This run uses the ASAP7 PDK with modified .lib files. The gates' delay, capacitance and power values were changed, so the results differ from those of the original ASAP7. The other PDK files (.lef, .gds, wire RC) are unchanged.

**src/rtl/ctrl_pkg.sv**
```systemverilog
`default_nettype none
// ============================================================================
// Module   : ctrl_pkg
// Purpose  : Shared FSM encodings and mode constants for the counter control
//            front-end.
// Revision : 1.0 - initial release
// ============================================================================
package ctrl_pkg;

    typedef enum logic [1:0] {
        ST_RELEASED   = 2'd0,
        ST_PRESS_DB   = 2'd1,
        ST_PRESSED    = 2'd2,
        ST_RELEASE_DB = 2'd3
    } db_state_e;

    localparam logic MODE_UP = 1'b1;
    localparam logic MODE_DN = 1'b0;

endpackage
`default_nettype wire

```
**src/rtl/btn_debounce.sv**
```systemverilog
`default_nettype none
// ============================================================================
// Module   : btn_debounce
// Purpose  : Two-flop synchronizer, debounce counter and press/release FSM;
//            emits the debounced level and a one-cycle press pulse.
// Revision : 1.0 - initial release
// ============================================================================
module btn_debounce
    import ctrl_pkg::*;
#(
    parameter int DB_CYCLES = 8
) (
    input  logic clk,
    input  logic reset,
    input  logic btn,
    output logic btn_db,
    output logic press
);

    localparam int            DW      = $clog2(DB_CYCLES + 1);
    localparam logic [DW-1:0] DB_LAST = DW'(DB_CYCLES - 1);

    logic          s1_q, s1_d;
    logic          s2_q, s2_d;
    logic [DW-1:0] cnt_q, cnt_d;
    logic          btn_db_q, btn_db_d;
    db_state_e     state_q, state_d;
    logic          db_done;

    always_ff @(posedge clk) begin
        if (reset) begin
            s1_q     <= 1'b0;
            s2_q     <= 1'b0;
            cnt_q    <= '0;
            btn_db_q <= 1'b0;
            state_q  <= ST_RELEASED;
        end else begin
            s1_q     <= s1_d;
            s2_q     <= s2_d;
            cnt_q    <= cnt_d;
            btn_db_q <= btn_db_d;
            state_q  <= state_d;
        end
    end

    always_comb begin
        s1_d     = btn;
        s2_d     = s1_q;
        cnt_d    = '0;
        btn_db_d = btn_db_q;
        db_done  = (s2_q != btn_db_q) && (cnt_q == DB_LAST);
        if (s2_q != btn_db_q) begin
            if (db_done) begin
                btn_db_d = s2_q;
            end else begin
                cnt_d = cnt_q + DW'(1);
            end
        end
    end

    // With DB_CYCLES == 1 debounce can finish while still in a settled state,
    // so the settled states may jump straight across.
    always_comb begin
        state_d = state_q;
        case (state_q)
            ST_RELEASED: begin
                if (s2_q) state_d = db_done ? ST_PRESSED : ST_PRESS_DB;
            end
            ST_PRESS_DB: begin
                if (db_done)    state_d = ST_PRESSED;
                else if (!s2_q) state_d = ST_RELEASED;
            end
            ST_PRESSED: begin
                if (!s2_q) state_d = db_done ? ST_RELEASED : ST_RELEASE_DB;
            end
            ST_RELEASE_DB: begin
                if (db_done)   state_d = ST_RELEASED;
                else if (s2_q) state_d = ST_PRESSED;
            end
            default: state_d = ST_RELEASED;
        endcase
    end

    assign press  = ((state_q == ST_RELEASED) || (state_q == ST_PRESS_DB)) &&
                    (state_d == ST_PRESSED);
    assign btn_db = btn_db_q;

endmodule
`default_nettype wire

```
**src/rtl/counter_ctrl.sv**
```systemverilog
`default_nettype none
// ============================================================================
// Module   : counter_ctrl
// Purpose  : Tick prescaler and debounced direction toggle driving a mod-N
//            up/down counter.
// Revision : 1.0 - initial release
// ============================================================================
module counter_ctrl
    import ctrl_pkg::*;
#(
    parameter int   TICK_DIV   = 50,
    parameter int   DB_CYCLES  = 8,
    parameter logic MODE_RESET = MODE_UP
) (
    input  logic clk,
    input  logic reset,
    input  logic en,
    input  logic btn,
    output logic tick,
    output logic mode,
    output logic mode_chg,
    output logic btn_db
);

    localparam int            PW      = $clog2(TICK_DIV);
    localparam logic [PW-1:0] PS_LAST = PW'(TICK_DIV - 1);

    logic [PW-1:0] ps_q, ps_d;
    logic          tick_q, tick_d;
    logic          mode_q, mode_d;
    logic          mode_chg_q, mode_chg_d;
    logic          press;

    btn_debounce #(
        .DB_CYCLES (DB_CYCLES)
    ) u_btn_debounce (
        .clk    (clk),
        .reset  (reset),
        .btn    (btn),
        .btn_db (btn_db),
        .press  (press)
    );

    always_ff @(posedge clk) begin
        if (reset) begin
            ps_q       <= '0;
            tick_q     <= 1'b0;
            mode_q     <= MODE_RESET;
            mode_chg_q <= 1'b0;
        end else begin
            ps_q       <= ps_d;
            tick_q     <= tick_d;
            mode_q     <= mode_d;
            mode_chg_q <= mode_chg_d;
        end
    end

    // A toggle restarts the tick period and swallows a coincident tick, so
    // the first tick in the new direction is a full period away.
    always_comb begin
        ps_d       = ps_q;
        tick_d     = 1'b0;
        mode_d     = mode_q;
        mode_chg_d = press;
        if (press) begin
            ps_d   = '0;
            mode_d = (mode_q == MODE_UP) ? MODE_DN : MODE_UP;
        end else if (en) begin
            if (ps_q == PS_LAST) begin
                ps_d   = '0;
                tick_d = 1'b1;
            end else begin
                ps_d = ps_q + PW'(1);
            end
        end
    end

    assign tick     = tick_q;
    assign mode     = mode_q;
    assign mode_chg = mode_chg_q;

endmodule
`default_nettype wire

```
**config.mk**
```make
export PLATFORM = asap7
export DESIGN_NAME = counter_ctrl
export DESIGN_NICKNAME = d
export VERILOG_FILES = /design/src/rtl/ctrl_pkg.sv /design/src/rtl/btn_debounce.sv /design/src/rtl/counter_ctrl.sv
export SDC_FILE = /design/constraint.sdc
export NUM_CORES = 1
export LEC_CHECK = 0
export ABC_AREA = 1
export BC_NLDM_LIB_FILES = /design/modified/asap7sc7p5t_AO_RVT_FF_nldm_211120.lib /design/modified/asap7sc7p5t_INVBUF_RVT_FF_nldm_220122.lib /design/modified/asap7sc7p5t_OA_RVT_FF_nldm_211120.lib /design/modified/asap7sc7p5t_SIMPLE_RVT_FF_nldm_211120.lib /design/modified/asap7sc7p5t_SEQ_RVT_FF_nldm_220123.lib
export BUFFER_PORTS_ARGS = -buffer_cell BUFx2_ASAP7_75t_R
export CAP_MARGIN = 40
export CORE_UTILIZATION = 49
export CORNER = BC
export CTS_BUF_LIST = BUFx8_ASAP7_75t_R
export DETAILED_ROUTE_END_ITERATION = 8
export PLACE_DENSITY = 0.78
export SETUP_SLACK_MARGIN = 30.0
export SYNTH_ARGS = -nofsm -noshare
export SYNTH_HDL_FRONTEND = slang
export SYNTH_SLANG_ARGS = --single-unit
```
**constraint.sdc**
```tcl
# times in ps, capacitances in fF
create_clock -name clk -period 380 [get_ports clk]
set_clock_uncertainty 15 [all_clocks]
set_input_delay 76 -clock clk [delete_from_list [all_inputs] [get_ports clk]]
set_output_delay 76 -clock clk [all_outputs]
set_load 1 [all_outputs]
```
**asap7_excerpts/config.mk**
```make
# Some lines of asap7/config.mk
# A value set with ?= is a default, which the design's own settings replace.
export DONT_USE_CELLS          = *x1p*_ASAP7* *xp*_ASAP7*
export DONT_USE_CELLS          += SDF* ICG*
export MIN_ROUTING_LAYER       ?= M2
export MIN_CLK_ROUTING_LAYER   ?= M4
export MAX_ROUTING_LAYER       ?= M7
```
**asap7_excerpts/tech.lef**
```lef
# Some lines of asap7/lef/asap7_tech_1x_201209.lef
LAYER M2
  TYPE ROUTING ;
  DIRECTION HORIZONTAL ;
  WIDTH 0.018 ;
  PITCH 0.045 0.036 ;
END M2
LAYER M3
  TYPE ROUTING ;
  DIRECTION VERTICAL ;
  PITCH 0.036 ;
  WIDTH 0.018 ;
END M3
LAYER M4
  TYPE ROUTING ;
  DIRECTION HORIZONTAL ;
  PITCH 0.048 ;
  WIDTH 0.024 ;
END M4
LAYER M5
  TYPE ROUTING ;
  DIRECTION VERTICAL ;
  PITCH 0.048 ;
  WIDTH 0.024 ;
END M5
LAYER M6
  TYPE ROUTING ;
  DIRECTION HORIZONTAL ;
  PITCH 0.064 ;
  WIDTH 0.032 ;
END M6
LAYER M7
  TYPE ROUTING ;
  DIRECTION VERTICAL ;
  PITCH 0.064 ;
  WIDTH 0.032 ;
  TYPE ROUTING ;
  DIRECTION VERTICAL ;
END M7
# Some lines of asap7/lef/asap7sc7p5t_28_R_1x_220121a.lef
SITE asap7sc7p5t
  CLASS CORE ;
  SIZE 0.054 BY 0.270 ;
END asap7sc7p5t
```
**asap7_excerpts/setRC.tcl**
```tcl
# Some lines of asap7/setRC.tcl
# Resistance in kohm and capacitance in fF, per um of wire. Final timing uses extracted values instead.
set_layer_rc -layer M2 -resistance 4.62311E-02 -capacitance 1.84542E-01
set_layer_rc -layer M3 -resistance 3.63251E-02 -capacitance 1.53955E-01
set_layer_rc -layer M4 -resistance 2.03083E-02 -capacitance 1.89434E-01
set_layer_rc -layer M5 -resistance 1.93005E-02 -capacitance 1.71593E-01
set_layer_rc -layer M6 -resistance 1.18619E-02 -capacitance 1.76146E-01
set_layer_rc -layer M7 -resistance 1.25311E-02 -capacitance 1.47030E-01
set_wire_rc -signal -resistance 3.23151E-02 -capacitance 1.73323E-01
set_wire_rc -clock -resistance 5.13971E-02 -capacitance 1.44549E-01
```
**asap7_excerpts/modified/cells.lib**
```liberty
/* Modified .lib (not the original ASAP7 values) */
/* Excerpt of the modified library that the flow read. It holds, for a selection of cell families,
   the type with the most total area after synthesis (run 1). Some cells of the worst setup path
   after layout (run 1) are included. Delay tables are given for some arcs of that path, cut to the
   rows and columns near its slews and loads. The other tables are samples, cut to their first index
   points. All files have the units and conditions of the first. Everything else is left out. */
/* /design/modified/asap7sc7p5t_AO_RVT_FF_nldm_211120.lib (modified) */
library (asap7sc7p5t_AO_RVT_FF_nldm_211120) {
  delay_model : table_lookup;
  capacitive_load_unit (1,ff);
  leakage_power_unit : "1pW";
  time_unit : "1ps";
  voltage_unit : "1V";
  input_threshold_pct_fall : 50;
  input_threshold_pct_rise : 50;
  nom_voltage : 0.77;
  output_threshold_pct_fall : 50;
  output_threshold_pct_rise : 50;
  slew_lower_threshold_pct_fall : 10;
  slew_lower_threshold_pct_rise : 10;
  slew_upper_threshold_pct_fall : 90;
  slew_upper_threshold_pct_rise : 90;
  lu_table_template (delay_template_7x7_x1) {
    variable_1 : input_net_transition;
    variable_2 : total_output_net_capacitance;
  }
  cell (AOI21x1_ASAP7_75t_R) {
    area : 0.11664;
    leakage_power () {
      value : 63.8262;
    }
    pin (Y) {
      direction : output;
      function : "(!A1 * !B) + (!A2 * !B)";
      max_capacitance : 23.04;
      timing () {
        related_pin : "A1";
        timing_sense : negative_unate;
        timing_type : combinational;
        cell_rise (delay_template_7x7_x1) {
          index_1 ("5, 10, 20");
          index_2 ("0.36, 0.72, 1.44");
          values ( \
            "5.72941, 6.7242, 8.6196", \
            "6.63202, 7.73791, 9.66614", \
            "7.86692, 9.1403, 11.4137" \
          );
        }
      }
    }
    pin (A1) {
      direction : input;
      capacitance : 1.32658;
      rise_capacitance : 1.30891;
      fall_capacitance : 1.32658;
    }
    pin (A2) {
      direction : input;
      capacitance : 1.16605;
      rise_capacitance : 1.16506;
      fall_capacitance : 1.16605;
    }
    pin (B) {
      direction : input;
      capacitance : 1.32853;
      rise_capacitance : 1.32853;
      fall_capacitance : 1.32587;
    }
  }
}
/* /design/modified/asap7sc7p5t_INVBUF_RVT_FF_nldm_220122.lib (modified) */
library (asap7sc7p5t_INVBUF_RVT_FF_nldm_211120) {
  lu_table_template (delay_template_7x7_x1) {
    variable_1 : input_net_transition;
    variable_2 : total_output_net_capacitance;
  }
  cell (BUFx2_ASAP7_75t_R) {
    area : 0.0729;
    leakage_power () {
      value : 46.9684;
    }
    pin (Y) {
      direction : output;
      function : "A";
      max_capacitance : 92.16;
      timing () {
        related_pin : "A";
        timing_sense : positive_unate;
        timing_type : combinational;
        cell_fall (delay_template_7x7_x1) {
          index_1 ("10, 20, 40");
          index_2 ("1.44, 2.88");
          values ( \
            "18.3403, 21.039", \
            "22.1535, 24.8629", \
            "27.954, 30.8212" \
          );
        }
      }
    }
    pin (A) {
      direction : input;
      capacitance : 0.628976;
      rise_capacitance : 0.628976;
      fall_capacitance : 0.62861;
    }
  }
  cell (INVx1_ASAP7_75t_R) {
    area : 0.04374;
    leakage_power () {
      value : 19.8959;
    }
    pin (Y) {
      direction : output;
      function : "!A";
      max_capacitance : 46.08;
      timing () {
        related_pin : "A";
        timing_sense : negative_unate;
        timing_type : combinational;
        cell_fall (delay_template_7x7_x1) {
          index_1 ("20, 40");
          index_2 ("0.72, 1.44, 2.88");
          values ( \
            "9.00409, 12.2938, 17.3743", \
            "11.3147, 15.7502, 22.6201" \
          );
        }
      }
    }
    pin (A) {
      direction : input;
      capacitance : 0.55381;
      rise_capacitance : 0.553779;
      fall_capacitance : 0.55381;
    }
  }
}
/* /design/modified/asap7sc7p5t_OA_RVT_FF_nldm_211120.lib (modified) */
library (asap7sc7p5t_OA_RVT_FF_nldm_211120) {
  lu_table_template (delay_template_7x7_x1) {
    variable_1 : input_net_transition;
    variable_2 : total_output_net_capacitance;
  }
  cell (OA21x2_ASAP7_75t_R) {
    area : 0.10206;
    leakage_power () {
      value : 53.2769;
    }
    pin (Y) {
      direction : output;
      function : "(A1 * B) + (A2 * B)";
      max_capacitance : 92.16;
      timing () {
        related_pin : "A1";
        timing_sense : positive_unate;
        timing_type : combinational;
        cell_rise (delay_template_7x7_x1) {
          index_1 ("5, 10, 20");
          index_2 ("1.44, 2.88, 5.76");
          values ( \
            "19.7251, 22.9166, 28.3834", \
            "21.5682, 24.7605, 30.223", \
            "25.102, 28.2614, 33.7127" \
          );
        }
      }
    }
    pin (A1) {
      direction : input;
      capacitance : 0.717294;
      rise_capacitance : 0.707739;
      fall_capacitance : 0.717294;
    }
    pin (A2) {
      direction : input;
      capacitance : 0.752248;
      rise_capacitance : 0.752248;
      fall_capacitance : 0.752168;
    }
    pin (B) {
      direction : input;
      capacitance : 0.738132;
      rise_capacitance : 0.738132;
      fall_capacitance : 0.729932;
    }
  }
}
/* /design/modified/asap7sc7p5t_SIMPLE_RVT_FF_nldm_211120.lib (modified) */
library (asap7sc7p5t_SIMPLE_RVT_FF_nldm_250407) {
  lu_table_template (delay_template_7x7) {
    variable_1 : input_net_transition;
    variable_2 : total_output_net_capacitance;
  }
  power_lut_template (power_template_7x7) {
    variable_1 : input_transition_time;
    variable_2 : total_output_net_capacitance;
  }
  cell (AND3x1_ASAP7_75t_R) {
    area : 0.08748;
    cell_leakage_power : 59.3237;
    leakage_power () {
      value : 59.3237;
    }
    pin (Y) {
      direction : output;
      function : "(A * B * C)";
      max_capacitance : 46.08;
      timing () {
        related_pin : "A";
        timing_sense : positive_unate;
        timing_type : combinational;
        cell_rise (delay_template_7x7) {
          index_1 ("5, 10, 20");
          index_2 ("0.72, 1.44, 2.88");
          values ( \
            "18.1189, 21.0637, 26.092", \
            "19.5634, 22.4917, 27.5123", \
            "22.4267, 25.3704, 30.4068" \
          );
        }
      }
      internal_power () {
        related_pin : "C";
        rise_power (power_template_7x7) {
          index_1 ("5, 10");
          index_2 ("0.72, 1.44");
          values ( \
            "0.220896, 0.226895", \
            "0.214383, 0.220317" \
          );
        }
      }
    }
    pin (A) {
      direction : input;
      capacitance : 0.627189;
      rise_capacitance : 0.626325;
      fall_capacitance : 0.627189;
    }
    pin (B) {
      direction : input;
      capacitance : 0.587949;
      rise_capacitance : 0.587949;
      fall_capacitance : 0.577225;
    }
    pin (C) {
      direction : input;
      capacitance : 0.6196;
      rise_capacitance : 0.6196;
      fall_capacitance : 0.608139;
    }
  }
  cell (NAND2x1_ASAP7_75t_R) {
    area : 0.08748;
    cell_leakage_power : 32.8603;
    leakage_power () {
      value : 32.8603;
    }
    pin (Y) {
      direction : output;
      function : "(!A) + (!B)";
      max_capacitance : 46.08;
      timing () {
        related_pin : "A";
        timing_sense : negative_unate;
        timing_type : combinational;
        cell_rise (delay_template_7x7) {
          index_1 ("5, 10, 20");
          index_2 ("0.72, 1.44, 2.88");
          values ( \
            "11.3998, 14.3431, 20.0645", \
            "13.8092, 16.7701, 22.5304", \
            "18.0726, 21.5956, 27.5831" \
          );
        }
      }
      internal_power () {
        related_pin : "B";
        rise_power (power_template_7x7) {
          index_1 ("5, 10, 20");
          index_2 ("0.72, 1.44, 2.88");
          values ( \
            "0.152805, 0.167066, 0.180113", \
            "0.139367, 0.15174, 0.16613", \
            "0.134617, 0.142018, 0.151948" \
          );
        }
      }
    }
    pin (A) {
      direction : input;
      capacitance : 1.12214;
      rise_capacitance : 1.12214;
      fall_capacitance : 1.08712;
    }
    pin (B) {
      direction : input;
      capacitance : 1.12377;
      rise_capacitance : 1.1221;
      fall_capacitance : 1.12377;
    }
  }
  cell (NOR2x1_ASAP7_75t_R) {
    area : 0.08748;
    cell_leakage_power : 38.0745;
    leakage_power () {
      value : 38.0745;
    }
    pin (Y) {
      direction : output;
      function : "(!A * !B)";
      max_capacitance : 46.08;
      timing () {
        related_pin : "A";
        timing_sense : negative_unate;
        timing_type : combinational;
        cell_rise (delay_template_7x7) {
          index_1 ("5, 10");
          index_2 ("0.72, 1.44");
          values ( \
            "10.7085, 13.6899", \
            "12.632, 15.7086" \
          );
        }
      }
    }
    pin (A) {
      direction : input;
      capacitance : 1.13302;
      rise_capacitance : 1.09486;
      fall_capacitance : 1.13302;
    }
    pin (B) {
      direction : input;
      capacitance : 1.14836;
      rise_capacitance : 1.14836;
      fall_capacitance : 1.14632;
    }
  }
  cell (OR4x1_ASAP7_75t_R) {
    area : 0.10206;
    cell_leakage_power : 39.6083;
    leakage_power () {
      value : 39.6083;
    }
    pin (Y) {
      direction : output;
      function : "(A) + (B) + (C) + (D)";
      max_capacitance : 46.08;
      timing () {
        related_pin : "A";
        timing_sense : positive_unate;
        timing_type : combinational;
        cell_rise (delay_template_7x7) {
          index_1 ("5, 10");
          index_2 ("0.72, 1.44");
          values ( \
            "9.96841, 12.0266", \
            "11.3927, 13.4534" \
          );
        }
      }
    }
    pin (A) {
      direction : input;
      capacitance : 0.584668;
      rise_capacitance : 0.584668;
      fall_capacitance : 0.583288;
    }
    pin (B) {
      direction : input;
      capacitance : 0.546144;
      rise_capacitance : 0.535908;
      fall_capacitance : 0.546144;
    }
    pin (C) {
      direction : input;
      capacitance : 0.544977;
      rise_capacitance : 0.533703;
      fall_capacitance : 0.544977;
    }
    pin (D) {
      direction : input;
      capacitance : 0.561094;
      rise_capacitance : 0.548836;
      fall_capacitance : 0.561094;
    }
  }
  cell (XOR2x1_ASAP7_75t_R) {
    area : 0.17496;
    cell_leakage_power : 127.142;
    leakage_power () {
      value : 127.142;
    }
    pin (Y) {
      direction : output;
      function : "(A * !B) + (!A * B)";
      max_capacitance : 46.08;
      timing () {
        related_pin : "A";
        timing_sense : non_unate;
        timing_type : combinational;
        cell_rise (delay_template_7x7) {
          index_1 ("5, 10");
          index_2 ("0.72, 1.44");
          values ( \
            "11.9984, 14.9104", \
            "13.6696, 16.595" \
          );
        }
      }
    }
    pin (A) {
      direction : input;
      capacitance : 1.42838;
      rise_capacitance : 1.42838;
      fall_capacitance : 1.41767;
    }
    pin (B) {
      direction : input;
      capacitance : 1.42541;
      rise_capacitance : 1.42541;
      fall_capacitance : 1.37384;
    }
  }
}
/* /design/modified/asap7sc7p5t_SEQ_RVT_FF_nldm_220123.lib (modified) */
library (asap7sc7p5t_SEQ_RVT_FF_nldm_220123) {
  lu_table_template (delay_template_7x7) {
    variable_1 : input_net_transition;
    variable_2 : total_output_net_capacitance;
  }
  power_lut_template (passive_power_template_7x1) {
    variable_1 : input_transition_time;
  }
  cell (DFFHQNx1_ASAP7_75t_R) {
    area : 0.2916;
    leakage_power () {
      value : 114.53;
    }
    pin (QN) {
      direction : output;
      function : "IQN";
      max_capacitance : 46.08;
      timing () {
        related_pin : "CLK";
        timing_sense : non_unate;
        timing_type : rising_edge;
        cell_rise (delay_template_7x7) {
          index_1 ("10, 20");
          index_2 ("1.44, 2.88");
          values ( \
            "37.8469, 43.1908", \
            "40.4005, 45.7373" \
          );
        }
      }
    }
    pin (CLK) {
      direction : input;
      capacitance : 0.396728;
      rise_capacitance : 0.393261;
      fall_capacitance : 0.396728;
      internal_power () {
        when : "(!D * !QN)";
        fall_power (passive_power_template_7x1) {
          index_1 ("5, 10, 20");
          values ( \
            "0.693441, 0.687844, 0.682862" \
          );
        }
      }
    }
    pin (D) {
      direction : input;
      capacitance : 0.472226;
      rise_capacitance : 0.472226;
      fall_capacitance : 0.470635;
    }
    ff (IQN,IQNN) {
      clocked_on : "CLK";
      next_state : "!D";
    }
  }
}
```
Results with the modified .lib:
=== The excerpt's cells in the synthesized netlist (run 1) ===
{| class="wikitable"
|+ Instances and area
! cell !! count !! total area (um^2)
|-
| DFFHQNx1 || 18 || 5.249
|-
| NAND2x1 || 13 || 1.137
|-
| AND3x1 || 10 || 0.875
|-
| INVx1 || 17 || 0.744
|-
| AOI21x1 || 6 || 0.700
|-
| NOR2x1 || 8 || 0.700
|-
| OR4x1 || 4 || 0.408
|-
| XOR2x1 || 2 || 0.350
|-
| OA21x2 || 2 || 0.204
|-
| BUFx2 || 1 || 0.073
|-
| other types (10) || 22 || 2.245
|-
| total || 103 || 12.685
|}

=== Cell delays on the worst setup path of the routed design (run 1) ===
Loads are pin plus wire capacitance. Wire resistance can move a delay away from a plain table lookup.

* Kind: flip-flop to output port
* Launch clock arrival: 40.8 ps

{| class="wikitable"
|+ Arc by arc
! cell !! pins !! transitions !! wire delay to the input (ps) !! slew at the input (ps) !! output load (fF) !! cell delay (ps)
|-
| DFFHQNx1 || CLK->QN || rise->rise || 0.0 || 12.0 || 2.13 || 40.8
|-
| INVx1 || A->Y || rise->fall || 0.1 || 21.3 || 1.48 || 12.6
|-
| BUFx2 || A->Y || fall->fall || 0.1 || 15.3 || 1.13 || 19.7
|}

* Arrival time: 114.3 ps
* Required time: 289.0 ps
* Slack: 174.7 ps

Results with the modified .lib:
==> results of run 1 <==
layout by cell type (no fill, tap or decap), drive strengths merged:
cell type | Yosys | routed
NOR2 | 8 | 8
OR2 | 5 | 5
DFFHQN | 18 | 18
INV | 19 | 19
AOI21 | 6 | 6
XOR2 | 4 | 4
OR4 | 5 | 5
BUF | 1 | 11
XNOR2 | 1 | 1
AND3 | 10 | 10
NAND2 | 13 | 13
OA21 | 2 | 2
AND4 | 2 | 2
AND2 | 6 | 6
AO21 | 3 | 3
metal layers:
| layer | GRT usage | share of wire | vias to the layer above |
|---|---|---|---|
| M1 | - | - | 340 |
| M2 | 0.0973 | 0.39 | 410 |
| M3 | 0.106 | 0.52 | 29 |
| M4 | 0.0184 | 0.061 | 8 |
| M5 | 0.0196 | 0.022 | 0 |
| M6 | 0 | 0 | 0 |
| M7 | 0 | 0 | - |
worst max-delay path: cells and delay by family, from the launching register on:
| family | cells | cell delay (ps) |
|---|---|---|
| buf+inv | 2 | 32 |
| flops | 1 | 41 |
layout make-up:
type	instances	area (µm²)
inverter	19	0.860
tap	36	1.05
multi-input combinational	65	6.50
sequential	18	5.25
clock buffer	4	0.700
fill	128	9.54
timing repair buffer	7	0.510
state kept, by name (all words and copies together) (netlist names):
signal and count:
ps_q 6, u_btn_debounce.cnt_q 4, u_btn_debounce.state_q 2, mode 1, mode_chg 1, tick 1, u_btn_debounce.btn_db 1, u_btn_debounce.s1_q 1
u_btn_debounce.s2_q 1
where the power goes:
group          internal, mW  total [mW]  switching, mW  leakage, nW
sequential           0.0695      0.0710        0.00145         2.21
clock                0.0241      0.0446         0.0204        0.329
combinational       0.00319     0.00813        0.00493         4.07
total                0.0969       0.124         0.0268         6.61
how the worst max path moves through the flow:
stage,cells after the start,end,startpoint
after global routing,2,btn_db,u_btn_debounce.btn_db
after floorplan,4,ps_q[3],en
final,2,btn_db,u_btn_debounce.btn_db
after global placement,5,ps_q[3],en
after detailed placement,5,ps_q[3],en
after CTS,2,btn_db,u_btn_debounce.btn_db
kinds of logic (layout without fill, tap and decap cells):
kind of cell,count (synthesis),after routing,share of synthesized area
AND/OR/NAND/NOR,49,49,0.354
buffers and inverters,20,30,0.0736
flip-flops,18,18,0.414
AO/OA/AOI/OAI,11,11,0.0931
XOR/XNOR,5,5,0.0655
==> reports/metrics.cfg, run 1 <==
[sta]
min_period_ps=205
fmax_mhz=4870
hold_ws_ps=19.5
timing.setup.tns_ps=0
setup_slack_ps=175
setup_violations=0
worst_pin_slew_ps=78.4
fin_crit_sh=0.540
rsz0062_at_grt=no
slew_headroom=0.755
maxSlewViolCount=0
hold_viol_final=0

[clock_network]
cts_buffers=3
clk_pin_slew_ps=12
htreeDepth=1
cts_root_buf=BUFx8
clockBufferDepth=2
cts_tree=done
clock_latency_ps=41
cts_sinks=18
cts_resized=0
post-cts-setup-buffers=0
hold_buffers=0

[setup_path]
path_max_fanout=2
crit_path_end_kind=primary output
critPathMaxStageDelay_ps=41
crit_path_cell_trace=INVx1 -> BUFx2
rr_worst_depth=5
ff2ff_setup_slack_ps=194
critical_path_class=register to primary output
slowest_stage=DFFHQNx1
r2r_end=mode
worstPathArrival_ps=114
r2r_start=u_btn_debounce.s2_q
required_ps=289
critPathLaunchType=register

[power]
power.total_mw=0.124
power.density_nw_per_um2=8320
cellLeakagePower_nw=6.61
peakVddDrop_v=0.00241

[route]
drt_iter0_markers=15
via_per_inst=5.28
routedWlPerCell_um=1.21
wl_m2_um=70
routed_wl_um=180
m3_length_um=93
drc=0
vias=787
firstDrtPassIters=3
dr_wl_m4_um=11
ant_nets=0

[synth]
synthDistinctLibCells=20
synthCells=103
syn_area_per_cell_um2=0.123
synthArstFlopShare=0
yosys.area.top_type=DFFHQNx1
ys_warn_count=1
synthTopCellsByCount=18 x DFFHQNx1, 17 x INVx1, 13 x NAND2x1
yosys-top-cells-area=DFFHQNx1 41%, NAND2x1 9.0%, AND3x1 6.9%, INVx1 5.9%, AOI21x1 5.5%
syn-num-nets=107
syn_area_um2=12.7
yosysMostFrequentCell=DFFHQNx1
ys_ff_latch=18
yosysSeqAreaShare=0.414
netlist.area_leader.share=0.414
ys.flop_type=DFFHQNx1

[worst_hold_path]
min_path_cells=1
holdPathEnd=u_btn_debounce.s2_q
hp-start=u_btn_debounce.s1_q
min_path_type=register to register

[global_routing]
grt_pass1_wl_um=324
grtUsageTotal=0.0498
grt_pass1_vias=831
globalRouteOverflowTotal=0
grt_max_degree=13

[finish]
stdcell_count=149
areaGrowthSynthToFinish_pct=17.2
fin_util=0.609
design_area_um2=14.9
drive_gt1_frac=0.274
antenna_cells=0
num-nets-final=118

[die]
initial_core_util=0.520
die_y_um=7.09
pin_count=8
dieArea_um2=50.2
rows=18
core_area_um2=24.4
die_w_um=7.09

[status]
status=complete, no violations

[place]
dp_slack_ps=153
postPlaceCellArea_um2=14.2
port_buffers=7
place_congestion=0.503
dp_hpwl_um=142
dpl.cell_count=145

[job]
cap_violations=0

Power figures use the tool's default switching activity.
==> run 2, diff against run 1 <==
- clock period: 380 -> 202 ps (I/O delays scaled with it)
Results with the modified .lib:
==> reports/metrics.cfg, run 2 (synthesis results as in run 1) <==
[power]
netSwitchingFraction=0.227  ; +0.0102
cellLeakagePower_nw=7.36  ; +11%
power.density_nw_per_um2=14900  ; +80%
peakVddDrop_v=0.00585  ; +140%
p_clk_frac=0.357  ; -0.003
seqPwrFrac=0.562  ; -0.012
p_sw_mw=0.0540  ; +100%
combPwrFrac=0.080  ; +0.014
power.total_mw=0.238  ; +92%
internal_power_mw=0.184  ; +90%

[worst_hold_path]
hp-start=reset
min_path_type=input port to register

[clock_network]
clockBufferDepth=2  ; unchanged
clock_latency_ps=41  ; about the same
cts_sinks=18  ; unchanged
clk_pin_slew_ps=12  ; about the same
cts_root_buf=BUFx8
cts_buffers=3  ; unchanged
cts_tree=done
htreeDepth=1  ; unchanged

[route]
ant_nets=0  ; unchanged
drt_iter0_markers=16  ; +1
drc=0  ; unchanged
routed_wl_um=203  ; +13%
routedWlPerCell_um=1.29  ; +7.0%
via_per_inst=5.50  ; +4.1%
vias=863  ; +9.7%
firstDrtPassIters=2  ; -1

[place]
port_buffers=7  ; unchanged
place_congestion=0.489  ; -2.8%
dp_hpwl_um=138  ; -3.2%

[finish]
antenna_cells=0  ; unchanged
top_regs=ps_q (6), u_btn_debounce.cnt_q (4), u_btn_debounce.state_q (2)
largest_reg_flops=6  ; unchanged
drive_gt1_frac=0.380  ; +0.106
mostFrequentLayoutCells=17 x DFFHQNx1, 14 x INVx1, 11 x NAND2x1
top_register=ps_q
layout.cells.most_common=DFFHQNx1
num-nets-final=126  ; +6.8%
areaGrowthSynthToFinish_pct=25.4

[setup_path]
path_max_fanout=6  ; +4
crit_start=u_btn_debounce.s2_q
required_ps=222  ; -67 ps
crit_family=simple AND/OR/NAND/NOR gates
critPathLaunchType=register
r2r_start=u_btn_debounce.s2_q
ff2ff_setup_slack_ps=18  ; -176 ps
critical_path_class=register to register
critPathMaxStageDelay_ps=46  ; +5 ps
worstPathArrival_ps=204  ; +90 ps
crit_path_cell_trace=XOR2x1 -> INVx2 -> OR4x2 -> AOI21x1 -> OR2x2
path_buf_inv=1  ; -1
crit_path_end_kind=register
slowest_stage=DFFHQNx1

[die]
initial_core_util=0.520  ; unchanged
rows=18  ; unchanged
die_y_um=7.09  ; unchanged
core_area_um2=24.4  ; unchanged
die_w_um=7.09  ; unchanged
dieArea_um2=50.2  ; unchanged
pin_count=8  ; unchanged

[global_routing]
globalRouteOverflowTotal=0  ; unchanged
grt_pass1_vias=827  ; -0.48%
grtUsageTotal=0.0553  ; +0.00557
grt_pass1_wl_um=347  ; +7.1%
grt_max_degree=11  ; -2

[sta]
fmax_mhz=5430
setup_violations=0  ; unchanged
worst_pin_slew_ps=55.0  ; -23.4 ps
maxSlewViolCount=0  ; unchanged
min_period_ps=184
rsz0062_at_grt=yes
timing.setup.tns_ps=0  ; unchanged
fin_crit_sh=0.911
slew_headroom=0.828  ; +0.0731
hold_viol_final=0  ; unchanged

[status]
status=complete, no violations

[job]
cap_violations=0  ; unchanged

-- run 2: area by class of cell --
type | instances | area (µm²)
clock buffer | 4 | 0.700
inverter | 19 | 0.904
tap | 36 | 1.05
fill | 113 | 8.50
sequential | 18 | 5.26
multi-input combinational | 65 | 6.79
timing repair buffer | 15 | 1.20
-- run 2: power by group through the flow --
stage | clock network (mW) | registers, mW | logic (mW)
after floorplan | 0 | 0.137 | 0.0129
after global placement | 0 | 0.138 | 0.0155
after detailed placement | 0 | 0.138 | 0.0158
after CTS | 0.0856 | 0.134 | 0.0175
after global routing | 0.0902 | 0.134 | 0.0201
final | 0.0850 | 0.134 | 0.0191
-- run 2: final timing paths --
| kind | end | cells after the start |
|---|---|---|
| max | mode | 5 |
| min | u_btn_debounce.s2_q | 2 |
| min reg2reg | u_btn_debounce.s2_q | 1 |
| max reg2reg | mode | 5 |
-- run 2: repair_timing --
action | in CTS | in global routing
setup buffers | 5 | 1
hold buffers | 1 | 0
hold endpoints to repair | 1 | 0
resized for setup | 1 | 6
endpoints found under the setup margin | 11 | 15
pin swaps | 4 | 9
-- run 2: per-layer routing --
metal / up-vias / track usage / routed length [µm]
M1: 358 / - / -
M2: 459 / 0.114 / 80
M3: 37 / 0.110 / 103
M4: 9 / 0.0209 / 14
M5: 0 / 0.0256 / 5
M6: 0 / 0 / 0
M7: - / 0 / 0
-- run 2: through the flow --
| step | setup slack (ps) | hold WS (ps) | std cells | utilization | area [µm²] |
|---|---|---|---|---|---|
| after CTS | 20.8 | 4.76 | 156 | 0.636 | 15.5 |
| after global routing | 15.9 | 4.55 | 157 | 0.652 | 15.9 |
| after detailed placement | 10.7 | 18.9 | 146 | 0.585 | 14.3 |
| after global placement | 12.2 | 18.3 | 146 | 0.585 | 14.3 |
| after floorplan | 22.2 | 17.9 | 103 | - | 12.7 |
| final | 18.0 | 5.02 | 157 | 0.652 | 15.9 |
